<file path="src/rtl/core_pkg.sv">
// Shared types and constants for the RV32 pipeline control blocks:
// the hazard FSM state, the x0 register index and the stall/flush control bundle.
package core_pkg;

  typedef enum logic [0:0] {
    RUN      = 1'b0,
    MEM_WAIT = 1'b1
  } state_t;

  localparam logic [4:0] REG_X0 = 5'd0;

  typedef struct packed {
    logic pc_we;
    logic ifid_we;
    logic idex_bubble;
    logic ifid_flush;
    logic freeze;
  } ctrl_t;

  // Free-running pipeline: everything advances, nothing is squashed.
  localparam ctrl_t CTRL_RUN = '{
    pc_we:       1'b1,
    ifid_we:     1'b1,
    idex_bubble: 1'b0,
    ifid_flush:  1'b0,
    freeze:      1'b0
  };

  function automatic logic src_matches(input logic use_src,
                                       input logic [4:0] src,
                                       input logic [4:0] rd);
    return use_src && (src == rd);
  endfunction

endpackage

</file>
<file path="src/rtl/hazard_stall_ctrl_sat_counter.sv">
// Saturating up-counter with synchronous clear; holds at all-ones instead of wrapping.
module sat_counter #(
  parameter int W = 32
) (
  input  logic         clk_i,
  input  logic         clr_i,
  input  logic         inc_i,
  output logic [W-1:0] cnt_o
);

  logic [W-1:0] r_cnt;

  // NOTE: sequential state is written with <= so every flop samples pre-edge values.
  always_ff @(posedge clk_i) begin
    if (clr_i) begin
      r_cnt <= '0;
    end else if (inc_i && (r_cnt != '1)) begin
      r_cnt <= r_cnt + 1'b1;
    end
  end

  assign cnt_o = r_cnt;

endmodule

</file>
<file path="src/rtl/hazard_stall_ctrl.sv">
// Stall/flush controller for the 5-stage RV32 core: load-use bubbles, data-memory
// wait freezes, taken-branch flushes, saturating perf counters and a sticky timeout.
module hazard_stall_ctrl
  import core_pkg::*;
#(
  parameter int CNT_W   = 32,
  parameter int TIMEOUT = 64,
  parameter int TO_W    = 7
) (
  input  logic             clk_i,
  input  logic             rst_i,
  input  logic [4:0]       ID_rs1_i,
  input  logic [4:0]       ID_rs2_i,
  input  logic             ID_use_rs1_i,
  input  logic             ID_use_rs2_i,
  input  logic             EX_MemRead_i,
  input  logic [4:0]       EX_Rd_i,
  input  logic             ID_branch_taken_i,
  input  logic             MEM_req_i,
  input  logic             dmem_ready_i,
  output logic             PCWrite_o,
  output logic             IFID_Write_o,
  output logic             IDEX_Bubble_o,
  output logic             IFID_Flush_o,
  output logic             Pipe_Freeze_o,
  output logic [CNT_W-1:0] stall_cnt_o,
  output logic [CNT_W-1:0] flush_cnt_o,
  output logic             mem_timeout_o
);

  localparam logic [TO_W-1:0] TIMEOUT_C = TO_W'(TIMEOUT);

  state_t          r_state;
  state_t          w_state_eff;
  state_t          w_state_nxt;
  logic [TO_W-1:0] r_wait_cnt;
  logic [TO_W-1:0] w_wait_nxt;
  logic            r_timeout;
  logic            w_mem_stall;
  logic            w_load_use;
  ctrl_t           w_ctrl;

  // While reset is asserted the controls are decoded as if already back in RUN.
  assign w_state_eff = rst_i ? RUN : r_state;

  assign w_mem_stall = (w_state_eff == MEM_WAIT) ||
                       ((w_state_eff == RUN) && MEM_req_i && !dmem_ready_i);

  assign w_load_use = EX_MemRead_i && (EX_Rd_i != REG_X0) &&
                      (src_matches(ID_use_rs1_i, ID_rs1_i, EX_Rd_i) ||
                       src_matches(ID_use_rs2_i, ID_rs2_i, EX_Rd_i));

  // NOTE: every always_comb output gets a default first, so no path can infer a latch.
  always_comb begin
    w_ctrl = CTRL_RUN;
    if (w_mem_stall) begin
      w_ctrl.pc_we   = 1'b0;
      w_ctrl.ifid_we = 1'b0;
      w_ctrl.freeze  = 1'b1;
    end else if (w_load_use) begin
      // A taken branch here is not flushed; it re-resolves once the load data is forwardable.
      w_ctrl.pc_we       = 1'b0;
      w_ctrl.ifid_we     = 1'b0;
      w_ctrl.idex_bubble = 1'b1;
    end else if (ID_branch_taken_i) begin
      w_ctrl.ifid_flush = 1'b1;
    end
  end

  always_comb begin
    w_state_nxt = r_state;
    w_wait_nxt  = r_wait_cnt;
    case (r_state)
      RUN: begin
        if (MEM_req_i && !dmem_ready_i) begin
          w_state_nxt = MEM_WAIT;
          w_wait_nxt  = '0;
        end
      end
      MEM_WAIT: begin
        if (dmem_ready_i) w_state_nxt = RUN;
        if (r_wait_cnt != TIMEOUT_C) w_wait_nxt = r_wait_cnt + 1'b1;
      end
      default: w_state_nxt = RUN;
    endcase
  end

  // NOTE: reset is synchronous and takes priority over every input, even mid-wait.
  always_ff @(posedge clk_i) begin
    if (rst_i) begin
      r_state    <= RUN;
      r_wait_cnt <= '0;
      r_timeout  <= 1'b0;
    end else begin
      r_state    <= w_state_nxt;
      r_wait_cnt <= w_wait_nxt;
      if ((r_state == MEM_WAIT) && (w_wait_nxt == TIMEOUT_C)) r_timeout <= 1'b1;
    end
  end

  sat_counter #(.W(CNT_W)) u_stall_cnt (
    .clk_i (clk_i),
    .clr_i (rst_i),
    .inc_i (w_mem_stall || w_load_use),
    .cnt_o (stall_cnt_o)
  );

  sat_counter #(.W(CNT_W)) u_flush_cnt (
    .clk_i (clk_i),
    .clr_i (rst_i),
    .inc_i (w_ctrl.ifid_flush),
    .cnt_o (flush_cnt_o)
  );

  assign PCWrite_o     = w_ctrl.pc_we;
  assign IFID_Write_o  = w_ctrl.ifid_we;
  assign IDEX_Bubble_o = w_ctrl.idex_bubble;
  assign IFID_Flush_o  = w_ctrl.ifid_flush;
  assign Pipe_Freeze_o = w_ctrl.freeze;
  assign mem_timeout_o = r_timeout;

endmodule

</file>
<file path="config.mk">
export PLATFORM = ihp-sg13g2
export DESIGN_NAME = hazard_stall_ctrl
export DESIGN_NICKNAME = d
export VERILOG_FILES = /design/src/rtl/core_pkg.sv /design/src/rtl/hazard_stall_ctrl_sat_counter.sv /design/src/rtl/hazard_stall_ctrl.sv
export SDC_FILE = /design/constraint.sdc
export NUM_CORES = 1
export LEC_CHECK = 0
export BUFFER_PORTS_ARGS = -buffer_cell sg13g2_buf_2
export CAP_MARGIN = 25
export CORE_MARGIN = 20
export CORE_UTILIZATION = 61
export DETAILED_ROUTE_END_ITERATION = 10
export GPL_TIMING_DRIVEN = 0
export HOLD_SLACK_MARGIN = 0.05
export PLACE_DENSITY_LB_ADDON = 0.05
export SLEW_MARGIN = 15
export SYNTH_ARGS = -nofsm -noshare
export SYNTH_HDL_FRONTEND = slang
export SYNTH_SLANG_ARGS = --single-unit
</file>
<file path="constraint.sdc">
create_clock -name clk_i -period 2.43 [get_ports clk_i]
set_clock_uncertainty 0.2 [all_clocks]
set_input_delay 0.243 -clock clk_i [delete_from_list [all_inputs] [get_ports clk_i]]
set_output_delay 0.243 -clock clk_i [all_outputs]
set_load 0.02 [all_outputs]
</file>
==> results of run 1 <==
[cell type report]
class | instances | area share (%)
Multi-Input combinational cell | 355 | 37.8
Sequential cell | 73 | 36.6
Timing Repair Buffer | 116 | 10.8
Tie cell | 73 | 5.43
Clock buffer | 17 | 4.02
Buffer | 32 | 3.07
Inverter | 33 | 1.84
Clock inverter | 7 | 0.390
[sequential cells by signal, indices dropped and copies added, names as in the netlist]
name               cells
r_state                1
u_flush_cnt.cnt_o     32
u_stall_cnt.cnt_o     32
r_wait_cnt             7
mem_timeout_o          1
[synthesized netlist by cell type, types with 5 or more instances]
| cell | count | area [sq um] |
|---|---|---|
| dfrbpq_1 | 73 | 3580 |
| nor2_1 | 53 | 385 |
| a21oi_1 | 33 | 299 |
| inv_1 | 33 | 180 |
| o21ai_1 | 32 | 290 |
| nand3_1 | 27 | 245 |
| nand2_1 | 23 | 167 |
| buf_1 | 22 | 160 |
| xnor2_1 | 22 | 319 |
| nand4_1 | 21 | 229 |
| nor3_1 | 20 | 181 |
| nor4_1 | 19 | 207 |
| or3_1 | 18 | 229 |
| mux2_1 | 16 | 290 |
| nor2b_1 | 14 | 127 |
| xor2_1 | 8 | 116 |
| and2_1 | 7 | 63.5 |
| and3_1 | 6 | 76.2 |
| buf_4 | 5 | 72.6 |
| nand2b_1 | 5 | 45.4 |
| nand3b_1 | 5 | 63.5 |
[layer usage]
metal	track usage, %	share of wire (%)	wire length [microns]	vias up
Metal2	28.5	56	9380	1879
Metal5	0	0.16	26	-
Metal1	-	-	-	2120
Metal4	0.489	6.0	996	5
Metal3	13.0	37	6230	174
[power breakdown]
group / internal, mW / switching [mW] / total (mW)
clock network: 0.505 / 0.325 / 0.830
logic: 0.0473 / 0.0859 / 0.133
registers: 1.63 / 0.00653 / 1.64
total: 2.18 / 0.417 / 2.60
[stage by stage]
step / setup WS [ps] / total power [mW] / utilization [%]
after detailed placement: 341 / 1.78 / 75.1
after global placement: 540 / 1.77 / 73.9
after CTS: 85.5 / 2.61 / 79.2
after floorplan: 718 / 1.73 / -
final: 155 / 2.60 / 79.3
after global routing: 59.1 / 2.68 / 79.3
[placed cells by master (no fill, tap or decap), drive strengths merged, types with 5 or more instances in the layout]
| master | count |
|---|---|
| mux2 | 16 |
| nand2b | 5 |
| nor3 | 22 |
| o21ai | 32 |
| or3 | 20 |
| nand3b | 5 |
| inv | 40 |
| nor4 | 21 |
| nor2 | 54 |
| xnor2 | 22 |
| buf | 159 |
| nand3 | 27 |
| nand4 | 21 |
| or2 | 5 |
| xor2 | 8 |
| and3 | 6 |
| dlygate4sd3 | 5 |
| nand2 | 23 |
| nor2b | 14 |
| tiehi | 73 |
| a21oi | 33 |
| and2 | 7 |
| dfrbpq | 73 |
[worst paths after layout]
check | to | cells past startpoint | startpoint | slack (ps)
worst max-delay path | IFID_Flush_o | 11 | rst_i | 160
worst min-delay path | mem_timeout_o | 1 | mem_timeout_o | 120
worst max register to register | u_stall_cnt.cnt_o[17] | 9 | u_stall_cnt.cnt_o[12] | 330
worst min register to register | mem_timeout_o | 1 | mem_timeout_o | 120
[cells by family after synthesis]
kind of cell | count (synthesis) | share of synthesized area, %
simple gates | 237 | 29.5
flops | 73 | 46.1
compound gates | 72 | 8.78
buf+inv | 65 | 6.16
xor+xnor | 30 | 5.62
mux | 16 | 3.75
other cells | 1 | 0.0936
[critical path: cells and delay by family]
kind / cells / cell delay (ps)
AO/OA/AOI/OAI: 2 / 220
buffers and inverters: 8 / 1250
AND/OR/NAND/NOR: 1 / 100
[repair_timing]
action,4_1_cts,5_1_grt
hold endpoints to repair,5,0
setup endpoints to repair,0,1
setup buffers,0,0
hold buffers,5,0
resized for setup,0,1
==> flow_summary.json, run 1 <==
{
  "rows": 29,
  "cts_tree": "built",
  "initial_utilization_pct": 63.0,
  "path_max_fanout": 8,
  "die_x_microns": 153,
  "drt_iter0_drc": 219,
  "fillers": 545,
  "hold_class": "register to register",
  "syn_area_per_cell_sq_um": 15.7,
  "clk_latency_ps": 340,
  "syn_to_final_growth_pct": 25.9,
  "netlist_area_sq_um": 7750,
  "nets": 724,
  "p_leak_nw": 211,
  "gp_congestion": 0.526,
  "max_stage_delay_ps": 360,
  "clock-sinks": 73,
  "pwr_density_cell_nw_per_um2": 267,
  "synth_seq_cells": 73,
  "cts_root_buf": "buf_4",
  "path_clk_slew_ps": 30,
  "cts_buffer_depth": 2,
  "final_cells": 706,
  "drive_gt1_share_pct": 18.0,
  "antenna_cells": 0,
  "wl_per_cell_microns": 23.6,
  "fin_crit_ps": 2270,
  "viasPerCell": 5.92,
  "path_cells": "dlygate4sd3_1 > buf_1 > o21ai_1 > buf_4 > nor2_1 > o21ai_1 > buf_2 > buf_2 > buf_1 > inv_1 > buf_2",
  "fmax_ghz": 0.440,
  "grt_pass1_wl_microns": 26600,
  "layout.area.seq_sq_um": 3580,
  "setup_viol": 0,
  "numCtsBuffers": 17,
  "htreeDepth": 4,
  "taps": 0,
  "status": "finished, violations left",
  "critPathArrivalTime_ps": 1830,
  "dieArea_sq_um": 23300,
  "die-height_microns": 153,
  "cpMaxStageDelayCell": "dlygate4sd3_1",
  "grt_overflow": 0,
  "whs_ps": 118,
  "placed_cells": 677,
  "dp_hpwl_microns": 13200,
  "yosysWarnings": 1,
  "crit_top_cell": "buf_2",
  "firstDrtPassIters": 4,
  "worstMarginPinSlew_ps": 326,
  "design_area_sq_um": 9760,
  "synth_cell_type_count": 37,
  "core_area_sq_um": 12300,
  "finalWirelength_microns": 16600,
  "ir_worst_vdd_v": 0.00438,
  "critical_path_class": "input port to output port",
  "required_ps": 1990,
  "grt_usage_pct": 9.99,
  "placedInstanceArea_sq_um": 9240,
  "grt_antenna_before_repair": 0,
  "drv_slew": 0,
  "portBuffers": 91,
  "pin_count": 93,
  "synth-main-ff-cell": "dfrbpq_1",
  "yosysSeqAreaShare_pct": 46.1,
  "startpoint_type": "input port",
  "drv_fanout": 1,
  "grt_pass1_vias": 4019,
  "failed_checks": "max-fanout violations",
  "multi_input_area_sq_um": 3690,
  "drc": 0,
  "ant_nets": 0,
  "grt_max_degree": 17,
  "maxCapViolCount": 0,
  "synthesis.instances": 494,
  "rsz0062_at_grt": "false",
  "final-hold-violation-count": 0,
  "via_count": 4178,
  "period_share_pct": 93.6,
  "tns_ps": 0,
  "cp-end-kind": "output port",
  "max-slew-margin-rel_pct": 87.0
}
No activity file was read; power rests on OpenSTA's default activity.
==> run 2, diff against run 1 <==
Settings changed: CORE_UTILIZATION 61 to 51.
Clock period 2.43 ns to 1.9 ns, I/O delays scaled along.
==> run 2 against run 1 <==
Power grew 28%. Clock power up 29%. Sequential power increased by 28%. Clock-buffer cell count unchanged. Global-route usage decreased by 1.4 points. Register-to-register slack worse by 250 ps. The flow still finishes with violations (max-fanout violations). Flip-flop and latch count unchanged.
==> flow_summary.json, run 2 (same netlist as run 1, synthesis figures left out) <==
{
  "drive_gt1_share_pct": 20.8,
  "grt_overflow": 0,
  "placedInstanceArea_sq_um": 9240,
  "clk_latency_ps": 330,
  "period_share_pct": 95.8,
  "numCtsBuffers": 17,
  "placed_cells": 677,
  "p_total_mw": 3.34,
  "rrSetupSlack_ps": 80,
  "drv_fanout": 1,
  "p_leak_nw": 322,
  "whs_ps": 110,
  "cts_tree": "built",
  "antenna_cells": 0,
  "hold_path_end": "mem_timeout_o",
  "worstReg2RegEnd": "u_stall_cnt.cnt_o[24]",
  "rsz0062_at_grt": "false",
  "setup_ws_ps": 79.4,
  "core_area_sq_um": 14400,
  "startpoint_type": "register",
  "grt_pass1_wl_microns": 26000,
  "htreeDepth": 4,
  "viasPerCell": 5.66,
  "final_cells": 732,
  "fin_crit_ps": 1820,
  "final_cell_mix": "103 x buf_2, 73 x tiehi, 68 x dfrbpq_1, 56 x buf_1, 51 x nor2_1",
  "pre_cts_slack_ps": -148,
  "critPathArrivalTime_ps": 1830,
  "status": "finished, violations left",
  "failed_checks": "max-fanout violations",
  "dieArea_sq_um": 26700,
  "clock-sinks": 73,
  "tns_ps": 0,
  "die_x_microns": 163,
  "finalWirelength_microns": 16900,
  "crit_family": "buffers and inverters",
  "ant_nets": 0,
  "rows": 31,
  "r2r-start": "r_state",
  "hold_class": "register to register",
  "grt_max_degree": 17,
  "ir_worst_vdd_v": 0.00762,
  "reg2reg_depth": 11,
  "nets": 750,
  "initial_utilization_pct": 53.8,
  "fmax_ghz": 0.549,
  "gp_congestion": 0.516,
  "path_max_fanout": 8,
  "pwr_density_cell_nw_per_um2": 332,
  "critical_path_class": "register to register",
  "drc": 0,
  "design_area_sq_um": 10100,
  "cts_buffer_depth": 2,
  "worstMarginPinSlew_ps": 291,
  "post-route-util_pct": 69.9,
  "cp-end-kind": "register",
  "grt_usage_pct": 8.63,
  "portBuffers": 91,
  "hp-start": "mem_timeout_o",
  "dp_hpwl_microns": 12700,
  "syn_to_final_growth_pct": 29.9,
  "path_buf_inv": 6,
  "required_ps": 1910,
  "via_count": 4145,
  "final-hold-violation-count": 0,
  "cts_root_buf": "buf_4",
  "grt_antenna_before_repair": 0,
  "layout_commonest_cell": "buf_2",
  "pin_count": 93,
  "cpMaxStageDelayCell": "dfrbpq_2",
  "setup_viol": 0,
  "firstDrtPassIters": 4,
  "wl_per_cell_microns": 23.0,
  "max-slew-margin-rel_pct": 88.4,
  "max_stage_delay_ps": 200,
  "die-height_microns": 163,
  "grt_pass1_vias": 3987,
  "maxCapViolCount": 0,
  "drv_slew": 0,
  "holdPathStages": 1,
  "path_cells": "inv_2 > o21ai_1 > buf_4 > a221oi_1 > buf_4 > buf_1 > buf_1 > buf_2 > nor4_1 > xnor2_1 > nor2_1",
  "taps": 0,
  "drt_iter0_drc": 199,
  "path_clk_slew_ps": 30
}
==> run 2: cell types whose count changed in the layout (fill, tap and decap cells not counted), sizes merged <==
cell	previous run	this run
buf	159	185
==> run 2: worst max path at each step <==
| stage | startpoint | endpoint | slack (ps) | cells past startpoint |
|---|---|---|---|---|
| CTS | r_state | u_stall_cnt.cnt_o[10] | 7 | 11 |
| floorplan | u_stall_cnt.cnt_o[12] | u_stall_cnt.cnt_o[28] | 190 | 7 |
| detailed placement | u_stall_cnt.cnt_o[12] | u_stall_cnt.cnt_o[17] | -150 | 9 |
| global placement | EX_Rd_i[0] | u_flush_cnt.cnt_o[27] | 40 | 9 |
| global route | u_stall_cnt.cnt_o[22] | u_stall_cnt.cnt_o[14] | 4 | 10 |
| finish | r_state | u_stall_cnt.cnt_o[24] | 80 | 11 |
==> run 2: layout make-up <==
cell class	instances	area (sq um)
Buffer	32	301
Clock buffer	17	392
Clock inverter	7	38.1
Fill cell	713	4330
Inverter	33	181
Multi-Input combinational cell	355	3760
Sequential cell	73	3590
Tie cell	73	530
Timing Repair Buffer	142	1280
==> run 2: metal layers <==
metal / vias to the layer above / wire length (microns) / GRT usage (%) / share of wire, %
Metal2: 1830 / 9610 / 24.3 / 57
Metal5: - / 1 / 0 / 0.0059
Metal3: 142 / 6440 / 11.7 / 38
Metal1: 2171 / - / - / -
Metal4: 2 / 810 / 0.103 / 4.8
==> run 2: timing repair <==
action,CTS,global route
pin swaps,4,9
endpoints found under the hold margin,6,0
setup endpoints to repair,18,41
resized for setup,6,20
hold buffers,5,0
setup buffers,16,11
==> run 2: report_power, final <==
group | internal (mW) | switching, mW
logic | 0.0670 | 0.111
clock network | 0.645 | 0.422
registers | 2.09 | 0.00792
==> run 3, diff against run 2 <==
Settings changed: CORE_UTILIZATION 51 to 30.
==> run 3 against run 2 <==
The flow still finishes with violations (max-fanout violations). Hold slack worse by 34 ps. Sequential power about the same. Via count is 4.7% lower. Sequential share of layout area decreased by 1.2 points. Core utilization decreased by 28 points. First-iteration DRC count decreased by 3.5%. Critical path depth is 1 higher. Cell area grew 3.4%. Register-to-register slack is essentially flat. Power up 23%. Clock power rose by 70%. Combinational power is essentially flat. Critical path type unchanged. Largest power group unchanged. Highest routed layer is now Metal4.
==> flow_summary.json, run 3 (same netlist as run 1, synthesis figures left out) <==
{
  "status": "finished, violations left",
  "failed_checks": "max-fanout violations",
  "fin_crit_ps": 1810,
  "p_leak_nw": 945,
  "path_max_fanout": 8,
  "taps": 0,
  "grt_max_degree": 17,
  "hold_class": "input port to register",
  "startpoint_type": "register",
  "core_area_sq_um": 24800,
  "portBuffers": 91,
  "grt_usage_pct": 6.13,
  "path_buf_inv": 7,
  "wl_per_cell_microns": 24.6,
  "drc": 0,
  "top_layer_used": "Metal4",
  "clk_latency_ps": 300,
  "path_clk_slew_ps": 30,
  "firstDrtPassIters": 4,
  "crit_family": "buffers and inverters",
  "drive_gt1_share_pct": 20.3,
  "path_cells": "inv_2 > o21ai_1 > buf_4 > a221oi_1 > buf_4 > buf_8 > or4_1 > buf_8 > buf_8 > buf_4 > or3_1 > a21oi_2",
  "max_stage_delay_ps": 240,
  "drv_slew": 0,
  "metal2Wirelength_microns": 9990,
  "placed_cells": 677,
  "ant_nets": 0,
  "pwr_density_cell_nw_per_um2": 393,
  "critical_path_class": "register to register",
  "wl_metal3_microns": 7750,
  "grt_antenna_before_repair": 0,
  "drv_fanout": 1,
  "numCtsBuffers": 17,
  "finalWirelength_microns": 17900,
  "grt_overflow": 0,
  "nets": 747,
  "syn_to_final_growth_pct": 34.3,
  "cpMaxStageDelayCell": "or4_1",
  "grt_pass1_vias": 4082,
  "cts_tree": "built",
  "pin_count": 93,
  "worstMarginPinSlew_ps": 285,
  "via_count": 3950,
  "dieArea_sq_um": 40300,
  "setup_viol": 0,
  "die_x_microns": 201,
  "die-height_microns": 201,
  "layout_commonest_cell": "buf_2",
  "htreeDepth": 4,
  "grt_pass1_wl_microns": 27400,
  "gp_congestion": 0.509,
  "period_share_pct": 95.0,
  "rows": 41,
  "fmax_ghz": 0.554,
  "final_cell_mix": "101 x buf_2, 73 x tiehi, 72 x dfrbpq_1, 53 x buf_1, 52 x nor2_1",
  "final_cells": 729,
  "antenna_cells": 0,
  "dp_hpwl_microns": 13900,
  "viasPerCell": 5.42,
  "critPathArrivalTime_ps": 1780,
  "cp-end-kind": "register",
  "ir_worst_vdd_v": 0.0118,
  "initial_utilization_pct": 31.2,
  "cts_buffer_depth": 2,
  "cts_root_buf": "buf_8",
  "post-route-util_pct": 41.9,
  "max-slew-margin-rel_pct": 88.6,
  "final-hold-violation-count": 0,
  "drt_iter0_drc": 192,
  "metal4_length_microns": 184,
  "clock-sinks": 73,
  "required_ps": 1870,
  "maxCapViolCount": 0
}
-- run 3: changes by cell type in the layout (fill, tap and decap cells not counted), sizes merged --
| cell | before | now |
|---|---|---|
| buf | 185 | 183 |
| dlygate4sd3 | 5 | 4 |
-- run 3: repair_timing --
action | CTS | global route
pin swaps | 5 | 12
setup buffers | 9 | 15
hold buffers | 4 | 0
setup endpoints to repair | 35 | 40
gates resized for setup | 12 | 13
endpoints found under the hold margin | 5 | 0
-- run 3: final cells by class --
type | count | area, sq um
inverter | 33 | 181
multi-input combinational | 355 | 3740
sequential | 73 | 3580
buffer | 32 | 310
clock buffer | 17 | 749
tie | 73 | 530
fill | 1588 | 14400
clock inverter | 7 | 38.1
timing repair buffer | 139 | 1280
-- run 3: power breakdown --
part           switching, mW  internal [mW]
registers            0.00795           2.09
clock network          0.545           1.27
logic                  0.113         0.0685
total                  0.665           3.43
-- run 3: stage by stage --
stage | hold slack (ps) | TNS (ps) | power (mW) | instance area [sq um] | setup WS (ps)
floorplan | 48.1 | 0 | 2.21 | 8270 | 188
global placement | 114 | -547 | 2.27 | 9100 | -52.2
detailed placement | 115 | -4320 | 2.28 | 9240 | -242
CTS | 81.0 | 0 | 4.14 | 10200 | 5.41
global route | 103 | -18.0 | 4.23 | 10400 | -8.21
finish | 76.1 | 0 | 4.10 | 10400 | 94.1
-- run 3: path summary, 6_finish.rpt --
| path | cells past startpoint | endpoint | slack (ps) | from |
|---|---|---|---|---|
| max | 12 | u_stall_cnt.cnt_o[18] | 90 | r_state |
| min | 4 | mem_timeout_o | 80 | rst_i |
| max reg2reg | 12 | u_stall_cnt.cnt_o[18] | 90 | r_state |
| min reg2reg | 1 | mem_timeout_o | 120 | mem_timeout_o |
-- run 3: per-layer routing --
| metal | global-route usage [%] | vias to the layer above |
|---|---|---|
| Metal5 | 0 | - |
| Metal4 | 0 | 0 |
| Metal3 | 9.75 | 47 |
| Metal2 | 15.4 | 1729 |
| Metal1 | - | 2174 |
-- run 3: worst register-to-register path: cells and delay by family (launching register included) --
family | cells | stage delay (ps)
compound gates | 3 | 260
buf+inv | 7 | 650
flops | 1 | 200
simple gates | 2 | 380
